===== src/rtl/fifo_uart_tx_pkg.sv =====
// Shared UART definitions: state encoding and byte width, also used by the matching receiver.
// Optional parity stage is enabled by defining FIFO_UART_TX_PARITY_EN.
package fifo_uart_tx_pkg;

    localparam int UART_STATE_W = 3;
    localparam int UART_BYTE_W  = 8;

    typedef enum logic [UART_STATE_W-1:0] {
        ST_IDLE   = 3'd0,
        ST_START  = 3'd1,
        ST_DATA   = 3'd2,
        ST_PARITY = 3'd3,
        ST_STOP   = 3'd4
    } uart_state_e;

    function automatic logic even_parity(input logic [UART_BYTE_W-1:0] b);
        return ^b;
    endfunction

endpackage


===== src/rtl/uart_bit_timer.sv =====
// Bit-period counter: counts 0..DIVISOR-1 while enabled, ticks on the last cycle,
// and restarts from zero on load or when disabled.
module uart_bit_timer #(
    parameter int DIVISOR  = 32,
    parameter int DIV_BITS = $clog2(DIVISOR + 1)
) (
    input  logic clk,
    input  logic reset,
    input  logic en,
    input  logic load,
    output logic tick
);

    logic [DIV_BITS-1:0] cnt_q;
    logic [DIV_BITS-1:0] cnt_d;

    assign tick = en && (cnt_q == DIV_BITS'(DIVISOR - 1));

    always_comb begin
        cnt_d = cnt_q + DIV_BITS'(1);
        if (!en || load || tick) begin
            cnt_d = '0;
        end
    end

    always_ff @(posedge clk) begin
        if (reset) begin
            cnt_q <= '0;
        end else begin
            cnt_q <= cnt_d;
        end
    end

endmodule


===== src/rtl/fifo_uart_tx.sv =====
// FWFT FIFO drain that serialises bytes as UART 8N1 with back-to-back framing.
// Define FIFO_UART_TX_PARITY_EN to insert an even-parity bit between DATA and STOP.
module fifo_uart_tx #(
    parameter int DIVISOR  = 32,
    parameter int DIV_BITS = $clog2(DIVISOR + 1)
) (
    input  logic        clk,
    input  logic        reset,
    input  logic        fifo_data_available,
    input  logic [7:0]  fifo_read_data,
    output logic        fifo_read_strobe,
    output logic        serial_txd,
    output logic        busy,
    output logic [15:0] frames_sent
);

    import fifo_uart_tx_pkg::*;

    uart_state_e            state_q, state_d;
    logic [UART_BYTE_W-1:0] shift_q, shift_d;
    logic [2:0]             bit_idx_q, bit_idx_d;
    logic [15:0]            frames_sent_q, frames_sent_d;
    logic                   txd_q, txd_d;
    logic                   busy_q, busy_d;
    logic                   bit_tick;
`ifdef FIFO_UART_TX_PARITY_EN
    logic                   parity_q, parity_d;
`endif

    uart_bit_timer #(
        .DIVISOR  (DIVISOR),
        .DIV_BITS (DIV_BITS)
    ) u_bit_timer (
        .clk   (clk),
        .reset (reset),
        .en    (state_q != ST_IDLE),
        .load  (fifo_read_strobe),
        .tick  (bit_tick)
    );

    always_comb begin
        fifo_read_strobe = fifo_data_available &&
                           ((state_q == ST_IDLE) || ((state_q == ST_STOP) && bit_tick));

        state_d       = state_q;
        shift_d       = shift_q;
        bit_idx_d     = bit_idx_q;
        frames_sent_d = frames_sent_q;
`ifdef FIFO_UART_TX_PARITY_EN
        parity_d      = parity_q;
`endif

        case (state_q)
            ST_IDLE: ;
            ST_START: if (bit_tick) state_d = ST_DATA;
            ST_DATA: begin
                if (bit_tick) begin
                    shift_d   = shift_q >> 1;
                    bit_idx_d = bit_idx_q + 3'd1;
                    if (bit_idx_q == 3'd7) begin
`ifdef FIFO_UART_TX_PARITY_EN
                        state_d = ST_PARITY;
`else
                        state_d = ST_STOP;
`endif
                    end
                end
            end
`ifdef FIFO_UART_TX_PARITY_EN
            ST_PARITY: if (bit_tick) state_d = ST_STOP;
`endif
            ST_STOP: begin
                if (bit_tick) begin
                    frames_sent_d = frames_sent_q + 16'd1;
                    state_d       = ST_IDLE;
                end
            end
            default: state_d = ST_IDLE;
        endcase

        // A pop overrides the STOP->IDLE exit so frames chain with no idle gap.
        if (fifo_read_strobe) begin
            state_d   = ST_START;
            shift_d   = fifo_read_data;
            bit_idx_d = 3'd0;
`ifdef FIFO_UART_TX_PARITY_EN
            parity_d  = even_parity(fifo_read_data);
`endif
        end

        case (state_d)
            ST_START: txd_d = 1'b0;
            ST_DATA:  txd_d = shift_d[0];
`ifdef FIFO_UART_TX_PARITY_EN
            ST_PARITY: txd_d = parity_d;
`endif
            default:  txd_d = 1'b1;
        endcase
        busy_d = (state_d != ST_IDLE);
    end

    always_ff @(posedge clk) begin
        if (reset) begin
            state_q       <= ST_IDLE;
            shift_q       <= '0;
            bit_idx_q     <= '0;
            frames_sent_q <= '0;
            txd_q         <= 1'b1;
            busy_q        <= 1'b0;
`ifdef FIFO_UART_TX_PARITY_EN
            parity_q      <= 1'b0;
`endif
        end else begin
            state_q       <= state_d;
            shift_q       <= shift_d;
            bit_idx_q     <= bit_idx_d;
            frames_sent_q <= frames_sent_d;
            txd_q         <= txd_d;
            busy_q        <= busy_d;
`ifdef FIFO_UART_TX_PARITY_EN
            parity_q      <= parity_d;
`endif
        end
    end

    assign serial_txd  = txd_q;
    assign busy        = busy_q;
    assign frames_sent = frames_sent_q;

endmodule


===== config.mk =====
export PLATFORM = ihp-sg13g2
export DESIGN_NAME = fifo_uart_tx
export DESIGN_NICKNAME = d
export VERILOG_FILES = /design/src/rtl/fifo_uart_tx_pkg.sv /design/src/rtl/uart_bit_timer.sv /design/src/rtl/fifo_uart_tx.sv
export SDC_FILE = /design/constraint.sdc
export NUM_CORES = 1
export LEC_CHECK = 0
export BUFFER_PORTS_ARGS = -buffer_cell sg13g2_buf_2
export CAP_MARGIN = 20
export CORE_UTILIZATION = 52
export CTS_CLUSTER_DIAMETER = 60
export CTS_CLUSTER_SIZE = 8
export DETAILED_ROUTE_END_ITERATION = 7
export GPL_ROUTABILITY_DRIVEN = 1
export PLACE_DENSITY = 0.75
export REMOVE_ABC_BUFFERS = 1
export SETUP_SLACK_MARGIN = 0.4
export SYNTH_ARGS = -nofsm -noshare
export SYNTH_HDL_FRONTEND = slang
export SYNTH_SLANG_ARGS = --single-unit

===== constraint.sdc =====
create_clock -name clk -period 4 [get_ports clk]
set_clock_uncertainty 0.05 [all_clocks]
set_input_delay 0.2 -clock clk [delete_from_list [all_inputs] [get_ports clk]]
set_output_delay 0.2 -clock clk [all_outputs]
set_load 0.01 [all_outputs]

==> impl_metrics.toml, run 1 <==
[setup_path]
r2r-start = "u_bit_timer.cnt_q[1]"
cpMaxStageDelayCell = "nand4_1"
cp.required_ps = 3750
r2r_slack_ps = 2130
start_kind = "flip-flop"
reg2reg_depth = 6
cp-startpoint = "u_bit_timer.cnt_q[1]"
path_buf_inv = 2
path_class = "reg2out"
crit_chain = "nand4_1, o21ai_1, and2_1, buf_1, buf_2"
end_kind = "output port"
path_depth = 5
path_delay_family = "simple AND/OR/NAND/NOR gates"
critPathMaxStageDelay_ps = 430
r2r_end = "frames_sent[3]"
worstPathMaxFanout = 8
arrival_ps = 1720
crit_path_end = "fifo_read_strobe"

[clock_network]
clkTransAtPathRegs_ps = 40
post-cts-setup-buffers = 0
cts.sink_count = 38
clock_latency_ps = 220
cts_root_buf = "buf_4"
numCtsBuffers = 9
cts_tree = "done"
cts_resized = 0
htreeDepth = 3
clockBufferDepth = 2
ctsHoldBuffers = 0

[timing]
min_period_ps = 1968
tns_ps = 0
finalCritPeriodShare = 0.4919
rsz0062_at_grt = "no"
fanout_violations = 0
worst_pin_slew_ps = 482.1
hold_viol = 0
fin_ws_ps = 2032
hold_ws_ps = 99.46
drv_slew = 0
finalSetupViolCount = 0
relSlewSlack = 0.8077
max_freq_mhz = 508.2

[place]
numPortBuffers = 29
dp_hpwl_um = 3988
dpl_worst_slack_ps = 2171
dp.cells = 253
place_congestion = 0.4918

[die]
num_io_pins = 30
die_h_um = 116.0
core_area_um2 = 6401
die_w_um = 116.0
floorplan.tapcells = 0
floorplan.initialDensity = 0.5329
fp-row-count = 21
dieArea_um2 = 13450

[power_and_ir_drop]
p_per_area_nw_per_um2 = 178.0
power.leakage_uw = 0.1672
finalPower_uw = 716.6
vdd_drop_max_uv = 934.3

[drt]
dr.pass1.iters = 4
post-route-drc-count = 0
drt-total-wl_um = 5149
vias_per_cell = 5.352
num_vias = 1413
ant_nets = 0
drtIter0Drc = 103
wl_per_cell_um = 19.50

[yosys]
synth_seq_area_share = 0.5458
yosysWarnings = 1
synth-simple-area-share = 0.2420
ys_ff_latch = 38
synth_compound_area_frac = 0.07014
synth_area_um2 = 3411
synth_cell_types = 29
synthMuxAreaShare = 0.005320
syn_inst = 189
synth_area_per_cell_um2 = 18.05
synthXorXnorAreaFrac = 0.09362
synth_comb_area_leader = "simple AND/OR/NAND/NOR gates"

[global_route]
grt_pass1_vias = 1486
grt_start_max_net_pins = 9
grt_overflow = 0
grtUsageTotal = 0.05836
grt_first_pass_wirelength_um = 8812
antenna_found_initial = 0

[cells_and_area]
final_cells = 264
final_layout_size_suffix_gt1_frac = 0.1629
area_delta_synth_final_pct = 18.03
diodes = 0
nNetsFinal = 275
layout_common_cells = "dfrbpq_1, tiehi, buf_2, nor2_1, xor2_1"

[hold_path]
hold-path-cell-count = 3
holdCritPathClass = "in2reg"
worstHoldStart = "fifo_read_data[0]"

[outcome]
outcome = "finished clean"

[run]
drv_cap = 0
-- Yosys cell counts, drive strengths merged --
cell | number | share of area
nor2 | 26 | 0.055
nand3 | 6 | 0.016
o21ai | 5 | 0.013
or4 | 1 | 0.0048
nand2b | 4 | 0.012
a22oi | 7 | 0.022
nor2b | 4 | 0.011
buf | 11 | 0.036
nand2 | 11 | 0.023
and4 | 2 | 0.0085
mux2 | 1 | 0.0053
and2 | 9 | 0.024
or3 | 4 | 0.015
nand4 | 12 | 0.038
xnor2 | 4 | 0.017
nor4 | 2 | 0.013
inv | 3 | 0.0048
tiehi | 1 | 0.0021
a21oi | 13 | 0.035
and3 | 2 | 0.0074
or2 | 1 | 0.0027
nor3 | 4 | 0.011
dfrbpq | 38 | 0.55
xor2 | 18 | 0.077
-- how the worst min path moves through the flow --
stage / to / slack, ps
2_1_floorplan: frames_sent[14] / 200
3_3_place_gp: u_bit_timer.cnt_q[5] / 210
3_5_place_dp: u_bit_timer.cnt_q[5] / 220
4_1_cts: shift_q[0] / 90
5_1_grt: shift_q[0] / 80
6_report: shift_q[0] / 100
-- through the flow --
stage                     instance area [µm²]  utilization
after floorplan                          3556            -
after global placement                   3885       0.6069
after detailed placement                 3885       0.6069
after CTS                                4026       0.6290
after global routing                     4026       0.6290
final                                    4026       0.6290
-- report_power, final --
group,internal [µW],total (µW),switching (µW)
logic,9.70,25.1,15.3
registers,521,524,2.99
clock network,83.9,168,84.0
total,614,717,102
-- worst reg2reg max path: cells and delay by family, from the launching register on --
kind	cells	stage delay, ps
xor+xnor	1	140
buf+inv	1	240
flops	1	220
simple gates	4	1110
-- layer usage --
layer | track usage | wire (µm)
Metal2 | 0.1577 | 2902
Metal4 | 0 | 98
Metal5 | 0 | 0
Metal3 | 0.08538 | 2148
-- state kept, by name (all words and copies together), names as in the netlist --
signal / flops
serial_txd: 1
state_q: 3
busy: 1
shift_q: 8
u_bit_timer.cnt_q: 6
frames_sent: 16
bit_idx_q: 3
-- layout make-up --
class,count,area [µm²]
tie cells,38,275.8
flip-flops and latches,38,1862
multi-input cells,136,1403
fillers,329,2375
inverters,3,16.33
repair buffers,38,328.4
clock inverters,2,10.89
clock buffers,9,130.6
-- cell families (layout without fill, tap and decap cells) --
group,count (synthesis),count (layout)
buffers and inverters,14,52
XOR/XNOR,22,22
AO/OA/AOI/OAI,25,25
flip-flops,38,38
AND/OR/NAND/NOR,88,88
other,1,38
multiplexers,1,1
Power figures use the tool's default switching activity.
==> run 2, diff against run 1 <==
Clock period 4 ns to 1.9 ns, I/O delays scaled along.
==> run 2 against run 1 <==
Against the previous run:
- non-clock buffer count up 13
- combinational power increased by 120%
- critical path depth up 1
- largest cell class unchanged
- highest routed layer unchanged
==> impl_metrics.toml, run 2 (same netlist as run 1, synthesis figures left out) <==
[die]
num_io_pins = 30
die_w_um = 116.0
fp-row-count = 21
floorplan.initialDensity = 0.5329
floorplan.tapcells = 0
dieArea_um2 = 13450
die_h_um = 116.0
core_area_um2 = 6401

[cells_and_area]
layout_common_cells = "dfrbpq_1, tiehi, buf_2, nor2_1, xor2_1"
fillers = 336
area_delta_synth_final_pct = 21.54
diodes = 0
nNetsFinal = 288
largest_register_ffs = 16
final_layout_size_suffix_gt1_frac = 0.1697

[drt]
drt-total-wl_um = 5431
num_vias = 1450
post-route-drc-count = 0
drtIter0Drc = 93
dr.pass1.iters = 4
ant_nets = 0
vias_per_cell = 5.235
wl_per_cell_um = 19.61

[setup_path]
cp-startpoint = "u_bit_timer.cnt_q[0]"
r2r-start = "u_bit_timer.cnt_q[0]"
path_depth = 6
path_class = "reg2out"
start_kind = "flip-flop"
end_kind = "output port"
critPathMaxStageDelay_ps = 230
crit_chain = "nand4_1, buf_2, o21ai_1, and2_2, buf_2, buf_2"
arrival_ps = 1310
path_delay_family = "buffers and inverters"
worstPathMaxFanout = 8
cp.required_ps = 1750
cpMaxStageDelayCell = "dfrbpq_1"
path_buf_inv = 3
reg2reg_depth = 7
cpMostUsedCell = "buf_2"

[outcome]
outcome = "finished clean"

[run]
drv_cap = 0

[global_route]
grt_first_pass_wirelength_um = 8704
grt_overflow = 0
grtUsageTotal = 0.05791
grt_pass1_vias = 1458
antenna_found_initial = 0
grt_start_max_net_pins = 9

[clock_network]
cts_root_buf = "buf_4"
clockBufferDepth = 2
clock_latency_ps = 220
clkTransAtPathRegs_ps = 40
cts.sink_count = 38
htreeDepth = 3
cts_tree = "done"
numCtsBuffers = 9

[timing]
max_freq_mhz = 686.2
rsz0062_at_grt = "yes"
fanout_violations = 0
relSlewSlack = 0.8953
finalSetupViolCount = 0
hold_viol = 0
min_period_ps = 1457
tns_ps = 0
finalCritPeriodShare = 0.7670
drv_slew = 0
worst_pin_slew_ps = 262.6

[power_and_ir_drop]
power.leakage_uw = 0.1560
vdd_drop_max_uv = 2292
finalPower_uw = 1511
p_per_area_nw_per_um2 = 364.5

[place]
place_congestion = 0.4898
numPortBuffers = 29
dp_hpwl_um = 4000

[hold_path]
worstHoldStart = "fifo_read_data[4]"
holdCritPathClass = "in2reg"
hold-path-cell-count = 3
==> run 2: timing repair <==
action                                  in CTS  in global routing
hold endpoints to repair                     2                  0
resized for setup                            3                  0
pin swaps                                    1                  2
gates cloned                                 0                  0
endpoints found under the setup margin       5                 19
hold buffers                                 2                  0
setup buffers                                1                  7
==> run 2: stage by stage <==
stage / std cells / instance area, µm² / setup slack (ps) / hold slack (ps) / util
after floorplan: 215 / 3556 / 301.8 / 97.72 / -
after global placement: 256 / 3906 / 421.6 / 219.1 / 0.6103
after detailed placement: 256 / 3906 / 392.1 / 223.4 / 0.6103
after CTS: 270 / 4093 / 411.5 / 31.37 / 0.6395
after global routing: 277 / 4146 / 302.1 / 26.31 / 0.6477
final: 277 / 4146 / 442.7 / 39.94 / 0.6477
==> run 2: final timing paths <==
check / endpoint / slack (ps)
min: shift_q[4] / 40
max: fifo_read_strobe / 440
min reg2reg: u_bit_timer.cnt_q[5] / 240
max reg2reg: shift_q[0] / 530
==> run 2: final cells by class <==
| cell class | instances | area, µm² | area share |
|---|---|---|---|
| Sequential cell | 38 | 1862 | 0.4490 |
| Multi-Input combinational cell | 136 | 1404 | 0.3387 |
| Timing Repair Buffer | 51 | 446.3 | 0.1077 |
| Tie cell | 38 | 275.8 | 0.06652 |
| Clock buffer | 9 | 130.6 | 0.03151 |
| Inverter | 3 | 16.33 | 0.003939 |
| Clock inverter | 2 | 10.89 | 0.002626 |
==> run 2: layer usage <==
metal,up-vias,track usage,wire [µm]
Metal3,21,0.08068,2173
Metal4,0,0,110
Metal2,615,0.1619,3146
Metal1,814,-,-
Metal5,-,0,0
==> run 2: worst reg2reg max path: stages (launching register included) <==
cell	delay, ps
dfrbpq_1	230
nand4_1	170
buf_2	150
nor4_2	180
buf_1	190
mux2_1	190
nand2b_1	40
a21oi_1	50
==> run 2: report_power, final <==
part	switching, µW	internal (µW)
Sequential	6.74	1100
Clock	176	176
Combinational	32.4	23.2
==> run 3, diff against run 2 <==
Clock period 1.9 ns to 1.5 ns, I/O delays scaled along.
==> run 3 against run 2 <==
Against the previous run:
- sequential cell count did not move
- die area stayed put
- final area increased by 7.1%
- critical endpoint is now shift_q[0]
==> impl_metrics.toml, run 3 (same netlist as run 1, synthesis figures left out) <==
[timing]
rsz0062_at_grt = "yes"
hold_viol = 0
worst_pin_slew_ps = 210.5
fanout_violations = 0
finalSetupViolCount = 0
finalCritPeriodShare = 0.9076
min_period_ps = 1361
fin_ws_ps = 138.7
drv_slew = 0
relSlewSlack = 0.9161
max_freq_mhz = 734.6

[die]
dieArea_um2 = 13450
die_h_um = 116.0
core_area_um2 = 6401
num_io_pins = 30
die_w_um = 116.0
fp-row-count = 21
floorplan.initialDensity = 0.5329
floorplan.tapcells = 0

[global_route]
grt_pass1_vias = 1541
antenna_found_initial = 0
grtUsageTotal = 0.06333
grt_overflow = 0
grt_start_max_net_pins = 9
grt_first_pass_wirelength_um = 9381

[power_and_ir_drop]
p_clk_frac = 0.236
p_comb_frac = 0.044
swShare = 0.1486
vdd_drop_max_uv = 4769
p_per_area_nw_per_um2 = 436.7
p_seq_frac = 0.720
p_switching_uw = 288.2
p_int_uw = 1651
power.leakage_uw = 0.1488

[drt]
ant_nets = 0
drt-total-wl_um = 5793
wl_per_cell_um = 19.77
post-route-drc-count = 0
dr.pass1.iters = 4
vias_per_cell = 5.352
drtIter0Drc = 127
num_vias = 1568

[cells_and_area]
layout_common_cells = "tiehi, buf_2, dfrbpq_1, nor2_1, buf_1"
area_delta_synth_final_pct = 30.16
nNetsFinal = 304
final_common_cell = "tiehi"
postLayoutCoreUtil = 0.6936
final_layout_size_suffix_gt1_frac = 0.2628
largest_register_ffs = 16
fillers = 296
diodes = 0

[setup_path]
worstPathMaxFanout = 3
path_class = "reg2reg"
end_kind = "flip-flop"
start_kind = "flip-flop"
cp.required_ps = 1560
arrival_ps = 1420

[clock_network]
cts_root_buf = "buf_4"
numCtsBuffers = 9
cts_tree = "done"
cts.sink_count = 38
clockBufferDepth = 2
htreeDepth = 3
clock_latency_ps = 230
clkTransAtPathRegs_ps = 40

[place]
dpl_worst_slack_ps = 62.43
dp_hpwl_um = 3939
place_congestion = 0.4884
numPortBuffers = 29

[hold_path]
holdCritPathClass = "in2reg"

[outcome]
outcome = "finished clean"

[run]
drv_cap = 0
run 3: cell types whose count changed in the layout (fill, tap and decap cells not counted), moves of 4 or more:
| cell | previous run | this run |
|---|---|---|
| dfrbpq_2 | 0 | 5 |
| buf_8 | 0 | 6 |
| a21oi_2 | 0 | 4 |
| nand2_2 | 0 | 4 |
| buf_1 | 17 | 21 |
| dfrbpq_1 | 38 | 33 |
| buf_2 | 32 | 36 |
| a21oi_1 | 13 | 9 |
| nand2_1 | 11 | 7 |
run 3: power groups by stage:
stage	clock network [µW]	logic [µW]	registers, µW
finish	458	85.7	1400
detailed placement	0	69.2	1410
global placement	0	68.7	1410
floorplan	0	36.0	1410
global route	514	96.0	1390
CTS	477	80.2	1390
run 3: layout make-up:
class                      count  area, µm²  area share
multi-input combinational    136       1453      0.3273
timing repair buffer          67      682.2      0.1537
sequential                    38       1871      0.4213
clock buffer                   9      130.6     0.02942
tie                           38      275.8     0.06212
inverter                       3      16.33    0.003678
clock inverter                 2      10.89    0.002452
run 3: final timing paths:
check        cells past startpoint                    to  slack, ps                 start
min reg2reg                      2  u_bit_timer.cnt_q[5]        240  u_bit_timer.cnt_q[5]
max                              9            shift_q[0]        140  u_bit_timer.cnt_q[1]
max reg2reg                      9            shift_q[0]        140  u_bit_timer.cnt_q[1]
min                              3            shift_q[4]         30     fifo_read_data[4]
run 3: metal layers:
layer / global-route usage / vias up / routed length (µm)
Metal4: 0 / 0 / 165
Metal2: 0.1848 / 688 / 3269
Metal5: 0 / - / 0
Metal3: 0.08251 / 31 / 2357
Metal1: - / 849 / -
run 3: repair_timing:
item | in CTS | in global routing
pin swaps | 9 | 5
hold buffers | 2 | 0
gates resized for setup | 19 | 17
endpoints found under the hold margin | 2 | 0
setup buffers | 18 | 4
endpoints found under the setup margin | 39 | 39
run 3: worst max-delay path, cell delays in order (launching register included):
cell and delay [ps]:
dfrbpq_2 190, nand4_1 130, buf_2 120, buf_1 80, nor4_2 180, buf_1 120, buf_2 90, mux2_1 180
nand2b_1 50, a21oi_1 50
run 3: through the flow:
step	hold WS, ps	total power, µW	setup TNS, ps	instances	area (µm²)
floorplan	77.72	1447	-930.3	215	3556
global placement	196.9	1479	0	258	3939
detailed placement	202.7	1480	0	258	3939
CTS	13.44	1951	0	289	4322
global route	6.680	2004	0	293	4440
finish	26.88	1939	0	293	4440
